The PDK used here is IHP SG13G2 with a modified .lib file: the timing, capacitance and power values were changed, while the .lef, .gds and wire RC files are unchanged. All results below are for the modified .lib, and differ from what the original PDK gives.

==> src/rtl/timer_pkg.sv <==
// Shared definitions for the multi-channel countdown timer: channel state
// encoding and the clock-rate constants used to derive prescaler settings.
package timer_pkg;

    typedef enum logic [1:0] {
        ST_IDLE  = 2'd0,
        ST_RUN   = 2'd1,
        ST_PAUSE = 2'd2
    } ch_state_t;

    localparam int CLK_HZ      = 100_000_000;
    localparam int CLK_DIV_MS  = CLK_HZ / 1000;
    localparam int CLK_DIV_S   = CLK_HZ;
    localparam int DEF_CNT_W   = 16;
    localparam int DEF_CLK_DIV = CLK_DIV_MS;

endpackage

==> src/rtl/timer_channel.sv <==
// One countdown channel: IDLE/RUN/PAUSE state, remaining count, latched
// duration and mode, registered done pulse and busy flag.
module timer_channel
    import timer_pkg::*;
#(
    parameter int CNT_W = DEF_CNT_W
) (
    input  logic             clk,
    input  logic             rst,
    input  logic             tick,
    input  logic             start,
    input  logic             cancel,
    input  logic             hold,
    input  logic             periodic,
    input  logic [CNT_W-1:0] duration,
    output logic             done,
    output logic             busy,
    output logic [CNT_W-1:0] remaining
);

    ch_state_t        state;
    logic [CNT_W-1:0] dur_lat;
    logic             per_lat;

    always_ff @(posedge clk or posedge rst) begin
        if (rst) begin
            state     <= ST_IDLE;
            remaining <= '0;
            dur_lat   <= '0;
            per_lat   <= 1'b0;
            done      <= 1'b0;
            busy      <= 1'b0;
        end else begin
            done <= 1'b0;
            if (cancel) begin
                state     <= ST_IDLE;
                remaining <= '0;
                busy      <= 1'b0;
            end else if (start) begin
                if (duration == '0) begin
                    state     <= ST_IDLE;
                    remaining <= '0;
                    done      <= 1'b1;
                    busy      <= 1'b0;
                end else begin
                    dur_lat   <= duration;
                    per_lat   <= periodic;
                    remaining <= duration;
                    state     <= hold ? ST_PAUSE : ST_RUN;
                    busy      <= 1'b1;
                end
            end else if (state != ST_IDLE) begin
                // hold is a level: the count runs on any tick seen while it is low
                state <= hold ? ST_PAUSE : ST_RUN;
                if (!hold && tick) begin
                    if (remaining == CNT_W'(1)) begin
                        done <= 1'b1;
                        if (per_lat) begin
                            remaining <= dur_lat;
                        end else begin
                            remaining <= '0;
                            state     <= ST_IDLE;
                            busy      <= 1'b0;
                        end
                    end else begin
                        remaining <= remaining - CNT_W'(1);
                    end
                end
            end
        end
    end

endmodule

==> src/rtl/multi_timer.sv <==
// Multi-channel countdown timer: one free-running prescaler producing a shared
// tick, fanned out to NUM_CH independent timer_channel instances.
module multi_timer
    import timer_pkg::*;
#(
    parameter int NUM_CH  = 4,
    parameter int CNT_W   = DEF_CNT_W,
    parameter int CLK_DIV = DEF_CLK_DIV,
    parameter int DIV_W   = 17
) (
    input  logic                    clk,
    input  logic                    rst,
    input  logic [NUM_CH-1:0]       start,
    input  logic [NUM_CH-1:0]       cancel,
    input  logic [NUM_CH-1:0]       hold,
    input  logic [NUM_CH-1:0]       periodic,
    input  logic [NUM_CH*CNT_W-1:0] duration,
    output logic [NUM_CH-1:0]       done,
    output logic [NUM_CH-1:0]       busy,
    output logic [NUM_CH*CNT_W-1:0] remaining
);

    localparam logic [DIV_W-1:0] DIV_LAST = DIV_W'(CLK_DIV - 1);

    logic [DIV_W-1:0] div_cnt;
    logic             tick;

    always_ff @(posedge clk or posedge rst) begin
        if (rst) begin
            div_cnt <= '0;
            tick    <= 1'b0;
        end else begin
            tick    <= (div_cnt == DIV_LAST);
            div_cnt <= (div_cnt == DIV_LAST) ? '0 : div_cnt + DIV_W'(1);
        end
    end

    for (genvar i = 0; i < NUM_CH; i++) begin : g_ch
        timer_channel #(
            .CNT_W(CNT_W)
        ) u_ch (
            .clk      (clk),
            .rst      (rst),
            .tick     (tick),
            .start    (start[i]),
            .cancel   (cancel[i]),
            .hold     (hold[i]),
            .periodic (periodic[i]),
            .duration (duration[i*CNT_W +: CNT_W]),
            .done     (done[i]),
            .busy     (busy[i]),
            .remaining(remaining[i*CNT_W +: CNT_W])
        );
    end

endmodule

==> config.mk <==
export PLATFORM = ihp-sg13g2
export DESIGN_NAME = multi_timer
export DESIGN_NICKNAME = d
export VERILOG_FILES = /design/src/rtl/timer_pkg.sv /design/src/rtl/timer_channel.sv /design/src/rtl/multi_timer.sv
export SDC_FILE = /design/constraint.sdc
export NUM_CORES = 1
export LEC_CHECK = 0
export BUFFER_PORTS_ARGS = -buffer_cell sg13g2_buf_2
export CAP_MARGIN = 0
export CORE_ASPECT_RATIO = 1.2
export CORE_MARGIN = 24
export CORE_UTILIZATION = 41
export CTS_BUF_LIST = sg13g2_buf_16
export CTS_CLUSTER_DIAMETER = 40
export DETAILED_ROUTE_END_ITERATION = 8
export GPL_ROUTABILITY_DRIVEN = 0
export HOLD_SLACK_MARGIN = 0.03
export LIB_FILES = /design/modified/sg13g2_stdcell_typ_1p20V_25C.lib
export PLACE_DENSITY = 0.75
export SLEW_MARGIN = 20
export SYNTH_ARGS = -nofsm -noshare
export SYNTH_HDL_FRONTEND = slang
export SYNTH_SLANG_ARGS = --single-unit
==> constraint.sdc <==
create_clock -name clk -period 4 [get_ports clk]
set_input_delay 0.8 -clock clk [delete_from_list [all_inputs] [get_ports clk]]
set_output_delay 0.8 -clock clk [all_outputs]
set_load 0.02 [all_outputs]
==> ihp-sg13g2_excerpts/config.mk <==
# Excerpt of ihp-sg13g2/config.mk
# The design's config.mk overrides what is set with ?=.
export DONT_USE_CELLS += \
sg13g2_lgcp_1 \
sg13g2_sighold \
sg13g2_slgcp_1 \
sg13g2_dfrbp_2
export MIN_ROUTING_LAYER    ?= Metal2
export MAX_ROUTING_LAYER    ?= Metal5
==> ihp-sg13g2_excerpts/tech.lef <==
# Excerpt of ihp-sg13g2/lef/sg13g2_tech.lef
LAYER Metal1
  TYPE ROUTING ;
  DIRECTION HORIZONTAL ;
  PITCH 0.42 ;
  WIDTH 0.16 ;
END Metal1
LAYER Metal2
  TYPE ROUTING ;
  DIRECTION VERTICAL ;
  PITCH 0.48 ;
  WIDTH 0.20 ;
END Metal2
LAYER Metal3
  TYPE ROUTING ;
  DIRECTION HORIZONTAL ;
  PITCH 0.42 ;
  WIDTH 0.20 ;
END Metal3
LAYER Metal4
  TYPE ROUTING ;
  DIRECTION VERTICAL ;
  PITCH 0.48 ;
  WIDTH 0.20 ;
END Metal4
LAYER Metal5
  TYPE ROUTING ;
  DIRECTION HORIZONTAL ;
  PITCH 0.42 ;
  WIDTH 0.20 ;
END Metal5
# Excerpt of ihp-sg13g2/lef/sg13g2_stdcell.lef
SITE CoreSite
  CLASS CORE ;
  SIZE 0.48 BY 3.78 ;
END CoreSite
==> ihp-sg13g2_excerpts/setRC.tcl <==
# Excerpt of ihp-sg13g2/setRC.tcl
# kohm/um and pF/um, for estimates until the routed wires are extracted.
set_layer_rc -layer Metal2 -resistance 2.53519E-03 -capacitance 1.69121E-04
set_layer_rc -layer Metal3 -resistance 1.54329E-03 -capacitance 1.82832E-04
set_layer_rc -layer Metal4 -resistance 6.31424E-04 -capacitance 1.66454E-04
set_layer_rc -layer Metal5 -resistance 6.84051E-04 -capacitance 8.57431E-05
set_wire_rc -signal -resistance 2.07259E-03 -capacitance 1.73072E-04
set_wire_rc -clock -resistance 2.48603E-03 -capacitance 1.44812E-04
==> ihp-sg13g2_excerpts/modified/cells.lib <==
/* Modified .lib (not the original IHP SG13G2 values) */
/* Excerpt of the modified library that the flow read. It holds, for a selection of cell families,
   the type with the most total area after synthesis of the first run. It also covers part of the
   worst setup path after layout of the first run. Some of that path's arcs have their delay table,
   with only the index points near the path's slews and loads. Of an arc's conditions, only those
   that set its delay on the path are kept. Further tables are examples, with their first few index
   points only. Other cells, attributes and tables are omitted. */
/* /design/modified/sg13g2_stdcell_typ_1p20V_25C.lib (modified) */
library (sg13g2_stdcell_typ_1p20V_25C) {
  delay_model : table_lookup;
  capacitive_load_unit (1,pf);
  leakage_power_unit : "1pW";
  time_unit : "1ns";
  voltage_unit : "1V";
  input_threshold_pct_fall : 50;
  input_threshold_pct_rise : 50;
  nom_voltage : 1.2;
  output_threshold_pct_fall : 50;
  output_threshold_pct_rise : 50;
  slew_lower_threshold_pct_fall : 20;
  slew_lower_threshold_pct_rise : 20;
  slew_upper_threshold_pct_fall : 80;
  slew_upper_threshold_pct_rise : 80;
  power_lut_template (POWER_7x7ds1) {
    variable_1 : input_transition_time;
    variable_2 : total_output_net_capacitance;
  }
  lu_table_template (TIMING_DELAY_7x7ds1) {
    variable_1 : input_net_transition;
    variable_2 : total_output_net_capacitance;
  }
  power_lut_template (passive_POWER_7x1ds1) {
    variable_1 : input_transition_time;
  }
  cell (sg13g2_a221oi_1) {
    area : 14.5152;
    pin (Y) {
      direction : "output";
      function : "!((A1*A2)+(B1*B2)+C1)";
      timing () {
        related_pin : "B1";
        timing_sense : negative_unate;
        timing_type : combinational;
        when : "(A1 * !A2 * B2 * !C1)";
        cell_fall (TIMING_DELAY_7x7ds1) {
          index_1 ("0.174, 0.3294");
          index_2 ("0.001, 0.0234");
          values ( \
            "0.0992561, 0.224624", \
            "0.127776, 0.285321" \
          );
        }
      }
    }
    pin (A1) {
      direction : "input";
      capacitance : 0.00237324;
    }
    pin (A2) {
      direction : "input";
      capacitance : 0.00240198;
    }
    pin (B1) {
      direction : "input";
      capacitance : 0.00233962;
    }
    pin (B2) {
      direction : "input";
      capacitance : 0.00241647;
    }
    pin (C1) {
      direction : "input";
      capacitance : 0.00228472;
    }
  }
  cell (sg13g2_a22oi_1) {
    area : 10.8486;
    cell_leakage_power : 227.739;
    pin (Y) {
      direction : "output";
      function : "!((A1*A2)+(B1*B2))";
      internal_power () {
        related_pin : "B2";
        rise_power (POWER_7x7ds1) {
          index_1 ("0.0186, 0.0966");
          index_2 ("0.001, 0.0234");
          values ( \
            "0.00366206, 0.00400786", \
            "0.00328731, 0.00368787" \
          );
        }
      }
    }
    pin (A1) {
      direction : "input";
      capacitance : 0.00248289;
    }
    pin (A2) {
      direction : "input";
      capacitance : 0.00247655;
    }
    pin (B1) {
      direction : "input";
      capacitance : 0.0024303;
    }
    pin (B2) {
      direction : "input";
      capacitance : 0.00241231;
    }
  }
  cell (sg13g2_and2_1) {
    area : 9.072;
    cell_leakage_power : 183.021;
    pin (X) {
      direction : "output";
      function : "(A*B)";
      timing () {
        related_pin : "A";
        timing_sense : positive_unate;
        timing_type : combinational;
        cell_rise (TIMING_DELAY_7x7ds1) {
          index_1 ("0.0186, 0.0966, 0.174");
          index_2 ("0.001, 0.0234");
          values ( \
            "0.0742532, 0.151292", \
            "0.110306, 0.188434", \
            "0.133964, 0.213018" \
          );
        }
      }
    }
    pin (A) {
      direction : "input";
      capacitance : 0.00223745;
    }
    pin (B) {
      direction : "input";
      capacitance : 0.00223179;
    }
  }
  cell (sg13g2_buf_1) {
    area : 7.2576;
    cell_leakage_power : 95.9758;
    pin (X) {
      direction : "output";
      function : "A";
    }
    pin (A) {
      direction : "input";
      capacitance : 0.00244446;
    }
  }
  cell (sg13g2_buf_2) {
    area : 9.072;
    pin (X) {
      direction : "output";
      function : "A";
      timing () {
        related_pin : "A";
        timing_sense : positive_unate;
        timing_type : combinational;
        cell_fall (TIMING_DELAY_7x7ds1) {
          index_1 ("0.0186, 0.0966");
          index_2 ("0.001, 0.0468");
          values ( \
            "0.0488382, 0.0980544", \
            "0.077863, 0.128119" \
          );
        }
      }
    }
    pin (A) {
      direction : "input";
      capacitance : 0.0028288;
    }
  }
  cell (sg13g2_dfrbpq_1) {
    area : 48.9888;
    cell_leakage_power : 515.621;
    pin (Q) {
      direction : "output";
      function : "IQ";
      timing () {
        related_pin : "CLK";
        timing_sense : non_unate;
        timing_type : rising_edge;
        cell_rise (TIMING_DELAY_7x7ds1) {
          index_1 ("0.0186, 0.0966");
          index_2 ("0.001, 0.0234");
          values ( \
            "0.156312, 0.221556", \
            "0.193883, 0.259702" \
          );
        }
      }
    }
    pin (CLK) {
      direction : "input";
      capacitance : 0.00288047;
      internal_power () {
        rise_power (passive_POWER_7x1ds1) {
          index_1 ("0.0186, 0.0966");
          values ( \
            "0.0209889, 0.0202549" \
          );
        }
      }
    }
    pin (D) {
      direction : "input";
      capacitance : 0.0014764;
    }
    pin (RESET_B) {
      direction : "input";
      capacitance : 0.00529013;
    }
    ff (IQ,IQN) {
      clear : "RESET_B'";
      clocked_on : "CLK";
      next_state : "D";
    }
  }
  cell (sg13g2_inv_1) {
    area : 5.4432;
    cell_leakage_power : 79.384;
    pin (Y) {
      direction : "output";
      function : "!(A)";
      timing () {
        related_pin : "A";
        timing_sense : negative_unate;
        timing_type : combinational;
        cell_rise (TIMING_DELAY_7x7ds1) {
          index_1 ("0.0186, 0.0966");
          index_2 ("0.001, 0.0234");
          values ( \
            "0.0230325, 0.0950845", \
            "0.0446134, 0.142664" \
          );
        }
      }
    }
    pin (A) {
      direction : "input";
      capacitance : 0.0026954;
    }
  }
  cell (sg13g2_mux2_1) {
    area : 18.144;
    cell_leakage_power : 211.852;
    pin (X) {
      direction : "output";
      function : "(!S*A0)+(S*A1)";
      timing () {
        related_pin : "A0";
        timing_sense : positive_unate;
        timing_type : combinational;
        cell_rise (TIMING_DELAY_7x7ds1) {
          index_1 ("0.0186, 0.0966");
          index_2 ("0.001, 0.0234");
          values ( \
            "0.0699862, 0.132546", \
            "0.101446, 0.1643" \
          );
        }
      }
    }
    pin (A0) {
      direction : "input";
      capacitance : 0.00280836;
    }
    pin (A1) {
      direction : "input";
      capacitance : 0.00291346;
    }
    pin (S) {
      direction : "input";
      capacitance : 0.00510081;
    }
  }
  cell (sg13g2_nand2_1) {
    area : 7.2576;
    cell_leakage_power : 87.7452;
    pin (Y) {
      direction : "output";
      function : "!(A*B)";
      timing () {
        related_pin : "A";
        timing_sense : negative_unate;
        timing_type : combinational;
        cell_rise (TIMING_DELAY_7x7ds1) {
          index_1 ("0.0186, 0.0966, 0.174");
          index_2 ("0.001, 0.0234");
          values ( \
            "0.0247626, 0.0946777", \
            "0.0476391, 0.141169", \
            "0.0590554, 0.178006" \
          );
        }
      }
    }
    pin (A) {
      direction : "input";
      capacitance : 0.00282821;
    }
    pin (B) {
      direction : "input";
      capacitance : 0.00291856;
    }
  }
  cell (sg13g2_nand3_1) {
    area : 9.072;
    pin (Y) {
      direction : "output";
      function : "!(A*B*C)";
      timing () {
        related_pin : "C";
        timing_sense : negative_unate;
        timing_type : combinational;
        cell_fall (TIMING_DELAY_7x7ds1) {
          index_1 ("0.174, 0.3294, 0.6408");
          index_2 ("0.001, 0.0234, 0.039, 0.0648");
          values ( \
            "0.108879, 0.272699, 0.375878, 0.544043", \
            "0.134341, 0.322018, 0.43114, 0.602944", \
            "0.167565, 0.403703, 0.525848, 0.710833" \
          );
        }
      }
    }
    pin (A) {
      direction : "input";
      capacitance : 0.00282217;
    }
    pin (B) {
      direction : "input";
      capacitance : 0.0029493;
    }
    pin (C) {
      direction : "input";
      capacitance : 0.00291959;
    }
  }
  cell (sg13g2_nor2_1) {
    area : 7.2576;
    pin (Y) {
      direction : "output";
      function : "!(A+B)";
      timing () {
        related_pin : "B";
        timing_sense : negative_unate;
        timing_type : combinational;
        cell_rise (TIMING_DELAY_7x7ds1) {
          index_1 ("0.0186, 0.0966");
          index_2 ("0.0234, 0.039");
          values ( \
            "0.171242, 0.263137", \
            "0.207252, 0.299249" \
          );
        }
      }
    }
    pin (A) {
      direction : "input";
      capacitance : 0.00246295;
    }
    pin (B) {
      direction : "input";
      capacitance : 0.00236444;
    }
  }
  cell (sg13g2_nor3_2) {
    area : 16.3296;
    pin (Y) {
      direction : "output";
      function : "!(A+B+C)";
      timing () {
        related_pin : "C";
        timing_sense : negative_unate;
        timing_type : combinational;
        cell_rise (TIMING_DELAY_7x7ds1) {
          index_1 ("0.3294, 0.6408, 1.263");
          index_2 ("0.001, 0.0468");
          values ( \
            "0.105456, 0.380264", \
            "0.134342, 0.479306", \
            "0.175331, 0.619001" \
          );
        }
      }
    }
    pin (A) {
      direction : "input";
      capacitance : 0.00466535;
    }
    pin (B) {
      direction : "input";
      capacitance : 0.00465896;
    }
    pin (C) {
      direction : "input";
      capacitance : 0.0045132;
    }
  }
  cell (sg13g2_nor4_1) {
    area : 10.8864;
    cell_leakage_power : 97.7666;
    pin (Y) {
      direction : "output";
      function : "!(A+B+C+D)";
    }
    pin (A) {
      direction : "input";
      capacitance : 0.00241927;
    }
    pin (B) {
      direction : "input";
      capacitance : 0.00243243;
    }
    pin (C) {
      direction : "input";
      capacitance : 0.00240759;
    }
    pin (D) {
      direction : "input";
      capacitance : 0.0022944;
    }
  }
  cell (sg13g2_o21ai_1) {
    area : 9.072;
    cell_leakage_power : 192.493;
    pin (Y) {
      direction : "output";
      function : "!((A1+A2)*B1)";
      timing () {
        related_pin : "A1";
        timing_sense : negative_unate;
        timing_type : combinational;
        cell_rise (TIMING_DELAY_7x7ds1) {
          index_1 ("0.0186, 0.0966, 0.174");
          index_2 ("0.001, 0.0234");
          values ( \
            "0.0621626, 0.207973", \
            "0.0886739, 0.23811", \
            "0.105912, 0.263901" \
          );
        }
      }
      internal_power () {
        related_pin : "B1";
        rise_power (POWER_7x7ds1) {
          index_1 ("0.0186, 0.0966");
          index_2 ("0.001, 0.0234");
          values ( \
            "0.00239933, 0.00312693", \
            "0.00218205, 0.00279254" \
          );
        }
      }
    }
    pin (A1) {
      direction : "input";
      capacitance : 0.00236009;
    }
    pin (A2) {
      direction : "input";
      capacitance : 0.00233842;
    }
    pin (B1) {
      direction : "input";
      capacitance : 0.00224674;
    }
  }
  cell (sg13g2_or2_1) {
    area : 9.072;
    cell_leakage_power : 113.746;
    pin (X) {
      direction : "output";
      function : "(A+B)";
      timing () {
        related_pin : "A";
        timing_sense : positive_unate;
        timing_type : combinational;
        cell_rise (TIMING_DELAY_7x7ds1) {
          index_1 ("0.0186, 0.0966");
          index_2 ("0.001, 0.0234, 0.039");
          values ( \
            "0.0417114, 0.0905323, 0.122673", \
            "0.0692125, 0.118421, 0.1506" \
          );
        }
      }
    }
    pin (A) {
      direction : "input";
      capacitance : 0.00190094;
    }
    pin (B) {
      direction : "input";
      capacitance : 0.00176878;
    }
  }
  cell (sg13g2_xnor2_1) {
    area : 14.5152;
    cell_leakage_power : 177.238;
    pin (Y) {
      direction : "output";
      function : "!(A^B)";
      timing () {
        related_pin : "A";
        timing_sense : non_unate;
        timing_type : combinational;
        cell_rise (TIMING_DELAY_7x7ds1) {
          index_1 ("0.0186, 0.0966");
          index_2 ("0.001, 0.0234, 0.039");
          values ( \
            "0.056028, 0.192007, 0.284637", \
            "0.0843959, 0.22514, 0.318145" \
          );
        }
      }
    }
    pin (A) {
      direction : "input";
      capacitance : 0.00399147;
    }
    pin (B) {
      direction : "input";
      capacitance : 0.0036127;
    }
  }
}
# results with the modified .lib
* Use of the excerpt's cells after synthesis of the first run *
instances and area
  cell type                      number  area (um^2)
  dfrbpq_1                       166     8,132.1
  a22oi_1                        84      911.3
  o21ai_1                        62      562.5
  nand2_1                        77      558.8
  inv_1                          102     555.2
  nor4_1                         48      522.5
  nor2_1                         71      515.3
  a221oi_1                       35      508.0
  buf_1                          70      508.0
  nand3_1                        38      344.7
  xnor2_1                        23      333.8
  and2_1                         26      235.9
  mux2_1                         10      181.4
  or2_1                          13      117.9
  nor3_2                         6       98.0
  buf_2                          7       63.5
  types not in the excerpt (17)  210     2,367.8
  all cells                      1,048   16,516.9

* Worst setup path after layout of the first run, arc by arc *
Extracted parasitics: loads include the wires, and delays are computed at the effective capacitance, not at the whole load.

launch
  path type = input-to-reg
  input arrival = 0.8000 ns

arc by arc
  cell type  pins     edge in and out  input wire delay (ns)  slew at the input (ns)  fanout  load capacitance (pF)  cell delay (ns)  arrival at the output (ns)
  buf_2      A -> X   fall -> fall     0.0002                 0.0005                  8       0.0336                 0.0765           0.8768
  nor2_1     B -> Y   fall -> rise     0.0004                 0.0504                  8       0.0372                 0.2673           1.1444
  nand3_1    C -> Y   rise -> fall     0.0002                 0.3218                  6       0.0333                 0.3883           1.5329
  nor3_2     C -> Y   fall -> rise     0.0005                 0.3343                  6       0.0322                 0.2937           1.8270
  a221oi_1   B1 -> Y  rise -> fall     0.0007                 0.2755                  1       0.0089                 0.1694           1.9971
  nand2_1    A -> Y   fall -> rise     0.0002                 0.1330                  1       0.0036                 0.0651           2.0624

at the end point
  arrival = 2.0624 ns
  required time = 4.1034 ns
  slack = 2.0410 ns

# results with the modified .lib
==> results of run 1 <==
-- how the worst max path moves through the flow --
stage                     cells past startpoint                    endpoint  slack (ns)
final                                         6  g_ch[0].u_ch.remaining[12]        2.04
after global routing                          6   g_ch[0].u_ch.remaining[9]        1.98
after CTS                                     6  g_ch[0].u_ch.remaining[12]        2.09
after detailed placement                      6  g_ch[0].u_ch.remaining[12]        1.86
after global placement                        6  g_ch[0].u_ch.remaining[12]        1.87
after floorplan                               1                  div_cnt[0]        1.32
-- per-layer routing --
metal	part of all wire, %	global-route usage, %	routed length [um]
Metal5	0.14	0	54
Metal4	6.0	0.286	2350
Metal3	44	12.8	17300
Metal2	49	20.5	19200
-- registers in the layout, summed over array words and instances (netlist names) --
signal,flops
div_cnt,17
g_ch.u_ch.done,4
g_ch.u_ch.remaining,64
g_ch.u_ch.dur_lat,64
tick,1
g_ch.u_ch.per_lat,4
g_ch.u_ch.state,8
g_ch.u_ch.busy,4
-- critical path, stage by stage --
cell,delay [ns]
buf_2,0.08
nor2_1,0.27
nand3_1,0.39
nor3_2,0.29
a221oi_1,0.17
nand2_1,0.07
-- where the power goes --
part,switching [W],internal (W)
Combinational,0.000233,0.000207
Clock,0.000683,0.00285
Sequential,0.0000678,0.00456
Total,0.000984,0.00761
-- cell usage after synthesis (all sizes together) --
library cell | number | area [um^2]
dfrbpq | 166 | 8130
inv | 102 | 555
buf | 86 | 748
a22oi | 84 | 911
nand2 | 77 | 559
nor2 | 73 | 537
o21ai | 62 | 562
nor4 | 54 | 653
a21oi | 46 | 417
nor3 | 42 | 425
nand4 | 39 | 425
nand3 | 38 | 345
a221oi | 35 | 508
and2 | 26 | 236
xnor2 | 23 | 334
nor2b | 13 | 118
or2 | 13 | 118
mux2 | 10 | 181
nand2b | 10 | 90.7
a21o | 9 | 114
and3 | 8 | 102
xor2 | 8 | 116
or4 | 7 | 103
and4 | 6 | 87.1
or3 | 6 | 76.2
nand3b | 5 | 63.5
-- through the flow --
stage	cells	utilization (%)	hold slack (ns)
after global placement	1196	45.0	0.269
after CTS	1251	50.8	0.284
final	1251	50.8	0.281
after detailed placement	1196	45.0	0.281
after floorplan	1048	-	0.257
after global routing	1251	50.8	0.289
-- cell families after synthesis --
family	count (synthesis)	synth area share, %
muxes	10	1.10
xor gates and xnor gates	31	2.72
buffers and inverters	188	7.89
and+or+nand+nor	417	23.8
AOI/OAI and AO/OA	236	15.2
DFF	166	49.2
-- layout make-up --
type                    count  area (um^2)  area share [%]
repair buffers            234         1980            9.88
flip-flops and latches    166         8130            40.6
clock inverters             6         32.7           0.163
clock buffers              49         2220            11.1
multi-input cells         694         7090            35.4
inverters                 102          557            2.78
-- placed cells by master, fill, tap and decap left out, drive strengths merged --
cell type,synthesis,routed
and2,26,26
or2,13,13
and4,6,6
nor2,73,73
a21o,9,9
mux2,10,10
xor2,8,8
o21ai,62,62
nand4,39,39
nand2,77,77
nand2b,10,10
nor3,42,42
xnor2,23,23
or3,6,6
nand3,38,38
a22oi,84,84
dfrbpq,166,166
or4,7,7
nor4,54,54
inv,102,108
a221oi,35,35
a21oi,46,46
buf,86,283
nor2b,13,13
nand3b,5,5
and3,8,8
==> flow_summary.html, run 1 <==
<table>
<tr><th>Metric</th><th>Value</th></tr>
<tr><th colspan="2">Logic synthesis</th></tr>
<tr><td>Count of synthesis-stage warnings from yosys</td><td>1</td></tr>
<tr><td>#FFs+latches synth</td><td>166</td></tr>
<tr><td>Mapped cell area</td><td>roughly 17000 um^2</td></tr>
<tr><td>Seq/Total Area, Yosys</td><td>approximately half</td></tr>
<tr><td>Number of distinct library cells after synthesis</td><td>33</td></tr>
<tr><td>Syn avg cell area</td><td>between 15 and 20 um^2</td></tr>
<tr><td>Syn nets</td><td>between 1000 and 1500</td></tr>
<tr><td>Synthesized instance count</td><td>between 1000 and 1500</td></tr>
<tr><th colspan="2">Die</th></tr>
<tr><td>Tap cell count</td><td>0</td></tr>
<tr><td>Effective utilization at floorplan</td><td>41.9%</td></tr>
<tr><td>Die width</td><td>231 um</td></tr>
<tr><td>Number of I/O pins</td><td>154</td></tr>
<tr><td>Std cell rows</td><td>57</td></tr>
<tr><td>Area of the die</td><td>approximately 62000 um^2</td></tr>
<tr><td>Standard cell core area</td><td>39400 um^2</td></tr>
<tr><td>Vertical die dimension</td><td>268 um</td></tr>
<tr><th colspan="2">STA</th></tr>
<tr><td>Slew @ Worst Pin</td><td>~0.44 ns</td></tr>
<tr><td>Setup repair after global routing missed its margin</td><td>no</td></tr>
<tr><td>Number of max-fanout violations in the final report</td><td>1</td></tr>
<tr><td>Final period util</td><td>49.0%</td></tr>
<tr><td>Crit path time final</td><td>1.96 ns</td></tr>
<tr><td>Number of pins with negative max-slew slack in the final report</td><td>0</td></tr>
<tr><td>Worst Skew</td><td>between 0.02 and 0.025 ns</td></tr>
<tr><td>Total setup violations reported at the end of the flow</td><td>0</td></tr>
<tr><td>Final worst setup slack</td><td>about 2.0 ns</td></tr>
<tr><td>Peak Freq</td><td>510 MHz</td></tr>
<tr><td>Total negative slack for setup checks</td><td>0 ns</td></tr>
<tr><td>Relative max-transition margin</td><td>between 80 and 90%</td></tr>
<tr><td>Total count of hold-check failures in the final report</td><td>0</td></tr>
<tr><th colspan="2">Routing</th></tr>
<tr><td>Detailed router's first-iteration violation count</td><td>733</td></tr>
<tr><td>WL final</td><td>38.9 mm</td></tr>
<tr><td>First-pass iteration count of the detailed router</td><td>5</td></tr>
<tr><td>Number of DRC violations after detailed routing</td><td>0</td></tr>
<tr><td>DR WL/cell</td><td>31.1 um</td></tr>
<tr><td>Via density per instance</td><td>around 7</td></tr>
<tr><td>Overall via count from detail_route</td><td>8756</td></tr>
<tr><td>Remaining antenna violation count</td><td>0</td></tr>
<tr><th colspan="2">Pwr</th></tr>
<tr><td>Power density cells</td><td>between 400 and 500 nW/um^2</td></tr>
<tr><td>Leakage component of the power</td><td>1970 nW</td></tr>
<tr><td>Total chip power</td><td>around 0.0086 W</td></tr>
<tr><td>Worst ir drop on vdd</td><td>5.69 mV</td></tr>
<tr><th colspan="2">Clock network</th></tr>
<tr><td>CTS Hold Bufs</td><td>0</td></tr>
<tr><td>Max Root-Sink Buffers</td><td>3</td></tr>
<tr><td>Clock-pin transition on the worst setup and hold timing paths</td><td>roughly 0.02 ns</td></tr>
<tr><td>Post-cts repair resize count</td><td>0</td></tr>
<tr><td>Clk Tree Root Cell</td><td>buf_16</td></tr>
<tr><td>Number of buffers inserted during clock tree synthesis</td><td>49</td></tr>
<tr><td>CTS tree</td><td>done</td></tr>
<tr><td>Number of levels the H-tree was split into</td><td>5</td></tr>
<tr><td># clock sinks</td><td>between 150 and 200</td></tr>
<tr><td>Post-CTS setup repair buffer count</td><td>0</td></tr>
<tr><td>Clock insertion delay at the later pin of the skew report</td><td>roughly 0.24 ns</td></tr>
<tr><th colspan="2">Global routing</th></tr>
<tr><td>Aggregate global routing overflow</td><td>0</td></tr>
<tr><td>First-pass GRT wire length</td><td>around 60 mm</td></tr>
<tr><td>Number of global-route vias before repair</td><td>8811</td></tr>
<tr><td>Antenna violations before repair</td><td>0</td></tr>
<tr><td>Overall global routing resource usage</td><td>around 8%</td></tr>
<tr><td>Largest net degree at the start of global routing</td><td>17</td></tr>
<tr><th colspan="2">Worst hold path</th></tr>
<tr><td>Worst-case hold path end point</td><td>div_cnt[3]</td></tr>
<tr><td>Hold Crit Class</td><td>reg -&gt; reg</td></tr>
<tr><td>Worst hold path stage count</td><td>1</td></tr>
<tr><td>Hold Crit Start</td><td>div_cnt[3]</td></tr>
<tr><th colspan="2">Worst setup path</th></tr>
<tr><td>Worst-case reg-to-reg path depth</td><td>5</td></tr>
<tr><td>Critical path origin</td><td>cancel[0]</td></tr>
<tr><td>Crit Path Category</td><td>in -&gt; reg</td></tr>
<tr><td>Startpoint Class</td><td>primary input</td></tr>
<tr><td>Critical register-to-register path startpoint</td><td>g_ch[0].u_ch.remaining[8]</td></tr>
<tr><td>Crit end category</td><td>register</td></tr>
<tr><td>Capture instance of the worst register-to-register path</td><td>g_ch[0].u_ch.remaining[8]</td></tr>
<tr><td>Worst reg-to-reg setup slack</td><td>about 2.3 ns</td></tr>
<tr><td>Endpoint required time on the critical path</td><td>about 4.1 ns</td></tr>
<tr><td>Crit Path Max Fanout</td><td>8</td></tr>
<tr><td>Critical path arrival</td><td>2.06 ns</td></tr>
<tr><th colspan="2">Cells and area</th></tr>
<tr><td>Antenna diode count</td><td>0</td></tr>
<tr><td>Layout-stage area growth over the synthesis result</td><td>21.1%</td></tr>
<tr><td>Design area</td><td>~20000 um^2</td></tr>
<tr><td>Fraction of layout cells with a size suffix above 1</td><td>approximately 17%</td></tr>
<tr><td>Nets</td><td>~1300</td></tr>
<tr><td>Number of filler cells placed in the layout</td><td>roughly 2200</td></tr>
<tr><th colspan="2">Status</th></tr>
<tr><td>Violated checks</td><td>max-fanout violations</td></tr>
<tr><td>Status</td><td>complete, but fails checks</td></tr>
<tr><th colspan="2">Place</th></tr>
<tr><td>Detailed-placement wirelength estimate</td><td>slightly above 30 mm</td></tr>
<tr><td>Port Buf Inserts</td><td>approximately 150</td></tr>
<tr><td>Dpl cell area</td><td>between 15000 and 20000 um^2</td></tr>
<tr><td>Setup slack after placement</td><td>about 1.9 ns</td></tr>
<tr><th colspan="2">Flow run</th></tr>
<tr><td>Max-capacitance violation count</td><td>0</td></tr>
</table>
Power figures use the tool's default switching activity.
==> run 2: changes to the inputs <==
Settings changed: ABC_AREA from default to 1, PLACE_DENSITY 0.75 to 0.73.
Clock period 4 ns to 2 ns, I/O delays scaled along.
# results with the modified .lib
==> flow_summary.html, run 2 <==
<table>
<tr><th>Metric</th><th>Value</th></tr>
<tr><th colspan="2">Status</th></tr>
<tr><td>Status</td><td>complete, but fails checks</td></tr>
<tr><td>Violated checks</td><td>max-fanout violations</td></tr>
<tr><th colspan="2">Worst setup path</th></tr>
<tr><td>Endpoint required time on the critical path</td><td>2.10 ns (-2.00 ns)</td></tr>
<tr><td>Crit Path Category</td><td>reg -&gt; reg</td></tr>
<tr><td>Startpoint Class</td><td>register</td></tr>
<tr><td>Critical path arrival</td><td>1.91 ns (-0.15 ns)</td></tr>
<tr><td>Crit Path Max Fanout</td><td>5 (-3)</td></tr>
<tr><td>Crit end category</td><td>register</td></tr>
<tr><th colspan="2">Logic synthesis</th></tr>
<tr><td>Synthesized instance count</td><td>1077 (+2.8%)</td></tr>
<tr><td>Number of distinct library cells after synthesis</td><td>25 (-24%)</td></tr>
<tr><td>Area share of the largest cell type after synthesis</td><td>51.8% (+2.5 points)</td></tr>
<tr><td>Mapped cell area</td><td>15700 um^2 (-4.9%)</td></tr>
<tr><td>Top FF cell, synth</td><td>dfrbpq_1</td></tr>
<tr><td>Top cell type by total area after synthesis</td><td>dfrbpq_1</td></tr>
<tr><td>Seq/Total Area, Yosys</td><td>51.8% (+2.5 points)</td></tr>
<tr><td>Syn avg cell area</td><td>14.6 um^2 (-7.5%)</td></tr>
<tr><td>Main combinational cell family by area after synthesis</td><td>simple AND/OR/NAND/NOR gates</td></tr>
<tr><td>Cell types occupying the most area after synthesis</td><td>dfrbpq_1 (52%), o21ai_1 (10%), inv_1 (5.9%)</td></tr>
<tr><td>Leading post-synthesis cells by instance count</td><td>o21ai_1 (173), inv_1 (170), dfrbpq_1 (166), nand2_1 (122), nor2_1 (114)</td></tr>
<tr><td>Syn nets</td><td>1159 (+2.6%)</td></tr>
<tr><td>#FFs+latches synth</td><td>166 (unchanged)</td></tr>
<tr><td>Area fraction in compound gates after synthesis</td><td>16.7% (+1.5 points)</td></tr>
<tr><td>Post-synthesis share of cell area spent on xor and xnor gates</td><td>2.49% (-0.23 points)</td></tr>
<tr><td>Most used standard cell by instance count after synthesis</td><td>o21ai_1</td></tr>
<tr><td>Count of synthesis-stage warnings from yosys</td><td>1 (unchanged)</td></tr>
<tr><td>Simple-gate area share of the yosys netlist</td><td>20.8% (-3.1 points)</td></tr>
<tr><td>Portion of netlist area occupied by mux cells</td><td>0.231% (-0.87 points)</td></tr>
<tr><th colspan="2">Die</th></tr>
<tr><td>Vertical die dimension</td><td>262 um (-2.0%)</td></tr>
<tr><td>Number of I/O pins</td><td>154 (unchanged)</td></tr>
<tr><td>Std cell rows</td><td>56 (-1.8%)</td></tr>
<tr><td>Area of the die</td><td>59500 um^2 (-4.0%)</td></tr>
<tr><td>Die width</td><td>227 um (-2.0%)</td></tr>
<tr><td>Effective utilization at floorplan</td><td>41.6% (-0.36 points)</td></tr>
<tr><td>Standard cell core area</td><td>37800 um^2 (-4.1%)</td></tr>
<tr><td>Tap cell count</td><td>0 (unchanged)</td></tr>
<tr><th colspan="2">Clock network</th></tr>
<tr><td>CTS Hold Bufs</td><td>0 (unchanged)</td></tr>
<tr><td>Clk Tree Root Cell</td><td>buf_16</td></tr>
<tr><td># clock sinks</td><td>166 (unchanged)</td></tr>
<tr><td>Clock insertion delay at the later pin of the skew report</td><td>0.23 ns (about the same)</td></tr>
<tr><td>Max Root-Sink Buffers</td><td>3 (unchanged)</td></tr>
<tr><td>Number of levels the H-tree was split into</td><td>5 (unchanged)</td></tr>
<tr><td>Clock-pin transition on the worst setup and hold timing paths</td><td>0.02 ns (about the same)</td></tr>
<tr><td>CTS tree</td><td>done</td></tr>
<tr><td>Number of buffers inserted during clock tree synthesis</td><td>49 (unchanged)</td></tr>
<tr><td>Post-CTS setup repair buffer count</td><td>0 (unchanged)</td></tr>
<tr><td>Post-cts repair resize count</td><td>0 (unchanged)</td></tr>
<tr><th colspan="2">Routing</th></tr>
<tr><td>WL final</td><td>35.3 mm (-9.4%)</td></tr>
<tr><td>Via density per instance</td><td>6.23 (-11%)</td></tr>
<tr><td>Number of DRC violations after detailed routing</td><td>0 (unchanged)</td></tr>
<tr><td>DR WL/cell</td><td>26.8 um (-14%)</td></tr>
<tr><td>Detailed router's first-iteration violation count</td><td>674 (-8.0%)</td></tr>
<tr><td>First-pass iteration count of the detailed router</td><td>5 (unchanged)</td></tr>
<tr><td>Remaining antenna violation count</td><td>0 (unchanged)</td></tr>
<tr><td>Overall via count from detail_route</td><td>8202 (-6.3%)</td></tr>
<tr><th colspan="2">Place</th></tr>
<tr><td>Dpl cell area</td><td>17300 um^2 (-2.3%)</td></tr>
<tr><td>Placed Instances</td><td>1262 (+5.5%)</td></tr>
<tr><td>Detailed-placement wirelength estimate</td><td>27.5 mm (-10%)</td></tr>
<tr><td>Port Buf Inserts</td><td>153 (unchanged)</td></tr>
<tr><th colspan="2">Cells and area</th></tr>
<tr><td>Final core utilization</td><td>51.8% (+1.1 points)</td></tr>
<tr><td>Fraction of layout cells with a size suffix above 1</td><td>16.2% (-1.2 points)</td></tr>
<tr><td>Largest registers</td><td>g_ch.u_ch.dur_lat (64), g_ch.u_ch.remaining (64), div_cnt (17)</td></tr>
<tr><td>Antenna diode count</td><td>0 (unchanged)</td></tr>
<tr><td>Register area</td><td>8130 um^2 (unchanged)</td></tr>
<tr><td>Top library cells by usage in the layout, fill and taps aside</td><td>inv_1 (175), o21ai_1 (173), dfrbpq_1 (166)</td></tr>
<tr><td>Nets</td><td>1395 (+5.0%)</td></tr>
<tr><td>Count of non-filler cells in the finished layout</td><td>1317 (+5.3%)</td></tr>
<tr><td>Total area of multi-input combinational cells</td><td>6320 um^2 (-11%)</td></tr>
<tr><td>Most frequent standard cell in the layout excluding fill and tap cells</td><td>inv_1</td></tr>
<tr><td>Layout-stage area growth over the synthesis result</td><td>24.7%</td></tr>
<tr><td>Number of filler cells placed in the layout</td><td>2111 (-4.4%)</td></tr>
<tr><td>Design area</td><td>19600 um^2 (-2.1%)</td></tr>
<tr><th colspan="2">Global routing</th></tr>
<tr><td>GRT Metal2 Usage</td><td>20.7% (+0.20 points)</td></tr>
<tr><td>GRT Max-Usage Layer</td><td>Metal2</td></tr>
<tr><td>First-pass GRT wire length</td><td>55.3 mm (-8.5%)</td></tr>
<tr><td>Overall global routing resource usage</td><td>7.87% (-0.32 points)</td></tr>
<tr><td>Number of global-route vias before repair</td><td>8203 (-6.9%)</td></tr>
<tr><td>Metal4 global-route usage</td><td>0.139% (-0.15 points)</td></tr>
<tr><td>Aggregate global routing overflow</td><td>0 (unchanged)</td></tr>
<tr><td>Largest net degree at the start of global routing</td><td>17 (unchanged)</td></tr>
<tr><td>Antenna violations before repair</td><td>0 (unchanged)</td></tr>
<tr><td>Metal3 track demand over resource in global routing</td><td>11.6% (-1.2 points)</td></tr>
<tr><th colspan="2">Pwr</th></tr>
<tr><td>Sw Ratio</td><td>11.8% (+0.30 points)</td></tr>
<tr><td>Worst ir drop on vdd</td><td>10.9 mV (+91%)</td></tr>
<tr><td>Power density cells</td><td>892 nW/um^2 (+110%)</td></tr>
<tr><td>Reported net switching power</td><td>0.00205 W (+110%)</td></tr>
<tr><td>Cell Int Power</td><td>0.0154 W (+100%)</td></tr>
<tr><td>Comb power frac</td><td>6.0% (+0.9 points)</td></tr>
<tr><td>Leakage component of the power</td><td>1860 nW (-5.8%)</td></tr>
<tr><td>Part of the total power dissipated in the clock network</td><td>40.4% (-0.7 points)</td></tr>
<tr><td>Seq pwr share</td><td>53.6% (-0.2 points)</td></tr>
<tr><th colspan="2">STA</th></tr>
<tr><td>Peak Freq</td><td>554 MHz</td></tr>
<tr><td>Worst Skew</td><td>0.0155 ns (-0.00842 ns)</td></tr>
<tr><td>Relative max-transition margin</td><td>85.0% (+2.6 points)</td></tr>
<tr><td>Total negative slack for setup checks</td><td>0 ns (unchanged)</td></tr>
<tr><td>Total count of hold-check failures in the final report</td><td>0 (unchanged)</td></tr>
<tr><td>Number of max-fanout violations in the final report</td><td>1 (unchanged)</td></tr>
<tr><td>Number of pins with negative max-slew slack in the final report</td><td>0 (unchanged)</td></tr>
<tr><td>Slew @ Worst Pin</td><td>0.375 ns (-0.0645 ns)</td></tr>
<tr><td>Total setup violations reported at the end of the flow</td><td>0 (unchanged)</td></tr>
<tr><td>Final period util</td><td>about nine tenths</td></tr>
<tr><td>Crit path time final</td><td>~1.8 ns</td></tr>
<tr><td>Setup repair after global routing missed its margin</td><td>no</td></tr>
<tr><th colspan="2">Flow run</th></tr>
<tr><td>Max-capacitance violation count</td><td>0 (unchanged)</td></tr>
<tr><th colspan="2">Worst hold path</th></tr>
<tr><td>Hold Crit Class</td><td>reg -&gt; reg</td></tr>
</table>
-- run 2: cell count changes in the layout (fill, tap and decap cells not counted), moves of 10 or more --
cell	previous run	this run
nor4_1	48	34
nor3_1	36	26
or2_1	13	0
nand2_1	77	122
nand3_1	38	26
nand4_1	39	14
nor2_1	71	114
a221oi_1	35	0
inv_1	107	175
a22oi_1	84	52
nor2b_1	13	33
o21ai_1	62	173
and2_1	26	0
-- run 2: kinds of logic after synthesis --
group | after synthesis
and+or+nand+nor | 391
AOI/OAI and AO/OA | 275
buffers and inverters | 216
DFF | 166
xor gates and xnor gates | 27
muxes | 2
-- run 2: routing by layer --
layer	routed length [um]	up-vias
Metal5	17	-
Metal4	1380	6
Metal3	14700	264
Metal2	19200	3747
Metal1	-	4185
-- run 2: critical path, stage by stage (launching register included) --
cell,delay (ns)
dfrbpq_1,0.20
nor3_2,0.15
nand2b_1,0.15
nor2_1,0.17
nand2_1,0.15
nor2_1,0.15
nand2_1,0.14
nor2_1,0.13
nand3_1,0.13
xnor2_1,0.12
o21ai_1,0.10
a22oi_1,0.07
-- run 2: cell type report --
class                   count  area share, %
clock inverters             6          0.167
clock buffers              49           11.3
inverters                 170           4.75
multi-input cells         695           32.3
flip-flops and latches    166           41.5
repair buffers            231           9.98
-- run 2: power groups by stage --
stage	registers (W)	clock network, W	logic (W)
6_report	0.00936	0.00706	0.00106
5_1_grt	0.00939	0.00725	0.00116
4_1_cts	0.00936	0.00709	0.00105
3_5_place_dp	0.00941	0	0.00104
3_3_place_gp	0.00940	0	0.00103
2_1_floorplan	0.00945	0	0.000551
-- run 2: path summary, 6_finish.rpt --
check                                                from                    endpoint  slack, ns  cells past startpoint
worst max-delay path            g_ch[2].u_ch.remaining[0]  g_ch[2].u_ch.remaining[15]       0.20                     11
worst min-delay path                          div_cnt[12]                 div_cnt[12]       0.27                      1
worst max register to register  g_ch[2].u_ch.remaining[0]  g_ch[2].u_ch.remaining[15]       0.20                     11
worst min register to register                div_cnt[12]                 div_cnt[12]       0.27                      1
max in group asynchronous                             rst    g_ch[0].u_ch.dur_lat[13]       1.03                      5
min in group asynchronous                             rst                  div_cnt[0]       0.41                      2
-- run 2: metrics by stage --
step | setup slack [ns] | total power, W | hold slack (ns)
floorplan | 0.540 | 0.0100 | 0.254
global route | 0.0264 | 0.0178 | 0.247
finish | 0.196 | 0.0175 | 0.272
CTS | 0.238 | 0.0175 | 0.267
global placement | 0.348 | 0.0104 | 0.265
detailed placement | 0.329 | 0.0104 | 0.269
==> run 3: changes to the inputs <==
Settings changed: BUFFER_PORTS_ARGS -buffer_cell sg13g2_buf_2 to -buffer_cell sg13g2_buf_4.
Clock period 2 ns to 2.3 ns, I/O delays scaled along.
# results with the modified .lib
==> flow_summary.html, run 3 (synthesized netlist as in run 2, its figures left out) <==
<table>
<tr><th>Metric</th><th>Value</th></tr>
<tr><th colspan="2">Status</th></tr>
<tr><td>Status</td><td>complete, but fails checks</td></tr>
<tr><td>Violated checks</td><td>max-fanout violations</td></tr>
<tr><th colspan="2">Cells and area</th></tr>
<tr><td>Largest registers</td><td>g_ch.u_ch.dur_lat (64), g_ch.u_ch.remaining (64), div_cnt (17)</td></tr>
<tr><td>Layout-stage area growth over the synthesis result</td><td>29.8%</td></tr>
<tr><td>Top library cells by usage in the layout, fill and taps aside</td><td>inv_1 (175), o21ai_1 (173), dfrbpq_1 (166)</td></tr>
<tr><td>Number of filler cells placed in the layout</td><td>2089 (-1.0%)</td></tr>
<tr><td>Antenna diode count</td><td>0 (unchanged)</td></tr>
<tr><td>Design area</td><td>20400 um^2 (+4.1%)</td></tr>
<tr><td>Fraction of layout cells with a size suffix above 1</td><td>16.3% (+0.050 points)</td></tr>
<tr><td>Most frequent standard cell in the layout excluding fill and tap cells</td><td>inv_1</td></tr>
<tr><td>Nets</td><td>1391 (-0.29%)</td></tr>
<tr><th colspan="2">STA</th></tr>
<tr><td>Peak Freq</td><td>546 MHz (-1.5%)</td></tr>
<tr><td>Slew @ Worst Pin</td><td>0.368 ns (-0.00782 ns)</td></tr>
<tr><td>Total negative slack for setup checks</td><td>0 ns (unchanged)</td></tr>
<tr><td>Total setup violations reported at the end of the flow</td><td>0 (unchanged)</td></tr>
<tr><td>Setup repair after global routing missed its margin</td><td>no</td></tr>
<tr><td>Number of max-fanout violations in the final report</td><td>1 (unchanged)</td></tr>
<tr><td>Relative max-transition margin</td><td>85.3% (+0.31 points)</td></tr>
<tr><td>Final period util</td><td>79.6% (-11 points)</td></tr>
<tr><td>Total count of hold-check failures in the final report</td><td>0 (unchanged)</td></tr>
<tr><td>Number of pins with negative max-slew slack in the final report</td><td>0 (unchanged)</td></tr>
<tr><td>Crit path time final</td><td>1.83 ns (+0.0273 ns)</td></tr>
<tr><td>Worst Skew</td><td>0.00471 ns (-0.0107 ns)</td></tr>
<tr><th colspan="2">Pwr</th></tr>
<tr><td>Worst ir drop on vdd</td><td>11.2 mV (+2.6%)</td></tr>
<tr><td>Leakage component of the power</td><td>1780 nW (-3.9%)</td></tr>
<tr><td>Power density cells</td><td>752 nW/um^2 (-16%)</td></tr>
<tr><th colspan="2">Worst setup path</th></tr>
<tr><td>Endpoint required time on the critical path</td><td>2.40 ns (+0.30 ns)</td></tr>
<tr><td>Worst reg-to-reg setup slack</td><td>0.47 ns (+0.27 ns)</td></tr>
<tr><td>Largest incremental delay on the critical path</td><td>0.22 ns (+0.02 ns)</td></tr>
<tr><td>Number of buffer and inverter instances along the worst setup path</td><td>0 (unchanged)</td></tr>
<tr><td>Worst path most repeated cell</td><td>nor2_1</td></tr>
<tr><td>Capture instance of the worst register-to-register path</td><td>g_ch[2].u_ch.remaining[15]</td></tr>
<tr><td>Ordered list of cells on the worst path</td><td>nor3_2 &gt; nand2b_1 &gt; nor2_1 &gt; nand2_1 &gt; nor2_1 &gt; nand2_1 &gt; nor2_1 &gt; nand3_1 &gt; xnor2_1 &gt; o21ai_1 &gt; a22oi_1</td></tr>
<tr><td>Critical register-to-register path startpoint</td><td>g_ch[2].u_ch.remaining[0]</td></tr>
<tr><td>Cell with the biggest individual delay on the critical path</td><td>dfrbpq_1</td></tr>
<tr><td>Crit end category</td><td>register</td></tr>
<tr><td>Critical path arrival</td><td>1.93 ns (+0.02 ns)</td></tr>
<tr><td>Crit Path Max Fanout</td><td>5 (unchanged)</td></tr>
<tr><td>Worst-case reg-to-reg path depth</td><td>11 (unchanged)</td></tr>
<tr><td>Crit Path Category</td><td>reg -&gt; reg</td></tr>
<tr><td>Cell type group with the largest total delay on the critical path</td><td>simple AND/OR/NAND/NOR gates</td></tr>
<tr><td>Startpoint Class</td><td>register</td></tr>
<tr><th colspan="2">Die</th></tr>
<tr><td>Die width</td><td>227 um (unchanged)</td></tr>
<tr><td>Number of I/O pins</td><td>154 (unchanged)</td></tr>
<tr><td>Vertical die dimension</td><td>262 um (unchanged)</td></tr>
<tr><td>Std cell rows</td><td>56 (unchanged)</td></tr>
<tr><td>Tap cell count</td><td>0 (unchanged)</td></tr>
<tr><td>Area of the die</td><td>59500 um^2 (unchanged)</td></tr>
<tr><td>Standard cell core area</td><td>37800 um^2 (unchanged)</td></tr>
<tr><td>Effective utilization at floorplan</td><td>41.6% (unchanged)</td></tr>
<tr><th colspan="2">Clock network</th></tr>
<tr><td>Clock-pin transition on the worst setup and hold timing paths</td><td>0.02 ns (about the same)</td></tr>
<tr><td>Post-CTS setup repair buffer count</td><td>0 (unchanged)</td></tr>
<tr><td># clock sinks</td><td>166 (unchanged)</td></tr>
<tr><td>CTS Hold Bufs</td><td>0 (unchanged)</td></tr>
<tr><td>CTS tree</td><td>done</td></tr>
<tr><td>Max Root-Sink Buffers</td><td>3 (unchanged)</td></tr>
<tr><td>Clock insertion delay at the later pin of the skew report</td><td>0.23 ns (about the same)</td></tr>
<tr><td>Clk Tree Root Cell</td><td>buf_16</td></tr>
<tr><td>Post-cts repair resize count</td><td>0 (unchanged)</td></tr>
<tr><td>Number of buffers inserted during clock tree synthesis</td><td>49 (unchanged)</td></tr>
<tr><td>Number of levels the H-tree was split into</td><td>5 (unchanged)</td></tr>
<tr><th colspan="2">Routing</th></tr>
<tr><td>Remaining antenna violation count</td><td>0 (unchanged)</td></tr>
<tr><td>Length of routed wiring on Metal2</td><td>19.4 mm (+1.1%)</td></tr>
<tr><td>Metal4 layer wire length in the routed design</td><td>1.42 mm (+3.0%)</td></tr>
<tr><td>First-pass iteration count of the detailed router</td><td>4 (-1)</td></tr>
<tr><td>Number of DRC violations after detailed routing</td><td>0 (unchanged)</td></tr>
<tr><td>Metal3 routed wirelength</td><td>14.9 mm (+1.4%)</td></tr>
<tr><td>Overall via count from detail_route</td><td>8163 (-0.48%)</td></tr>
<tr><td>Via density per instance</td><td>6.22 (-0.17%)</td></tr>
<tr><td>Detailed router's first-iteration violation count</td><td>655 (-2.8%)</td></tr>
<tr><td>WL final</td><td>35.7 mm (+1.3%)</td></tr>
<tr><td>DR WL/cell</td><td>27.2 um (+1.6%)</td></tr>
<tr><th colspan="2">Worst hold path</th></tr>
<tr><td>Worst-case hold path end point</td><td>div_cnt[2]</td></tr>
<tr><td>Worst hold path stage count</td><td>1 (unchanged)</td></tr>
<tr><td>Hold Crit Start</td><td>div_cnt[2]</td></tr>
<tr><td>Hold Crit Class</td><td>reg -&gt; reg</td></tr>
<tr><th colspan="2">Global routing</th></tr>
<tr><td>First-pass GRT wire length</td><td>56.0 mm (+1.3%)</td></tr>
<tr><td>Antenna violations before repair</td><td>0 (unchanged)</td></tr>
<tr><td>Overall global routing resource usage</td><td>7.98% (+0.11 points)</td></tr>
<tr><td>Number of global-route vias before repair</td><td>8337 (+1.6%)</td></tr>
<tr><td>Aggregate global routing overflow</td><td>0 (unchanged)</td></tr>
<tr><td>Largest net degree at the start of global routing</td><td>17 (unchanged)</td></tr>
<tr><th colspan="2">Place</th></tr>
<tr><td>Dpl cell area</td><td>18100 um^2 (+4.6%)</td></tr>
<tr><td>Port Buf Inserts</td><td>153 (unchanged)</td></tr>
<tr><td>Detailed-placement wirelength estimate</td><td>28.0 mm (+2.0%)</td></tr>
<tr><th colspan="2">Flow run</th></tr>
<tr><td>Max-capacitance violation count</td><td>0 (unchanged)</td></tr>
</table>
-- run 3: through the flow --
step	power, W	cells	util, %	setup WS (ns)	hold WS, ns
2_1_floorplan	0.00870	1077	-	0.783	0.254
3_3_place_gp	0.00920	1258	48.0	0.626	0.264
3_5_place_dp	0.00922	1258	48.0	0.508	0.266
4_1_cts	0.0154	1313	54.0	0.506	0.271
5_1_grt	0.0156	1313	54.0	0.277	0.277
6_report	0.0153	1313	54.0	0.469	0.269
-- run 3: layer usage --
metal | GRT usage, % | part of all wire (%) | vias up
Metal5 | 0 | 0.014 | -
Metal4 | 0.132 | 4.0 | 2
Metal3 | 11.8 | 42 | 249
Metal2 | 21.0 | 54 | 3745
Metal1 | - | - | 4167
-- run 3: final cells by class --
type                       count  area, um^2  share of cell area (%)
clock inverter                 6        32.7                   0.160
clock buffer                  49        2220                    10.9
sequential                   166        8130                    39.9
timing repair buffer         227        2760                    13.5
inverter                     170         931                    4.56
multi-input combinational    695        6320                    31.0
-- run 3: worst max-delay path by stage --
stage / endpoint / depth (start not counted) / start
final: g_ch[2].u_ch.remaining[15] / 11 / g_ch[2].u_ch.remaining[0]
after global placement: g_ch[3].u_ch.remaining[15] / 11 / g_ch[3].u_ch.remaining[1]
after global routing: g_ch[2].u_ch.remaining[15] / 11 / g_ch[2].u_ch.remaining[0]
after floorplan: div_cnt[0] / 1 / rst
after detailed placement: g_ch[2].u_ch.remaining[15] / 11 / g_ch[2].u_ch.remaining[0]
after CTS: g_ch[2].u_ch.remaining[15] / 11 / g_ch[2].u_ch.remaining[0]
-- run 3: report_power, final --
group	total [W]	switching (W)	internal, W
registers	0.00815	0.000112	0.00804
logic	0.00104	0.000491	0.000551
clock network	0.00614	0.00119	0.00495
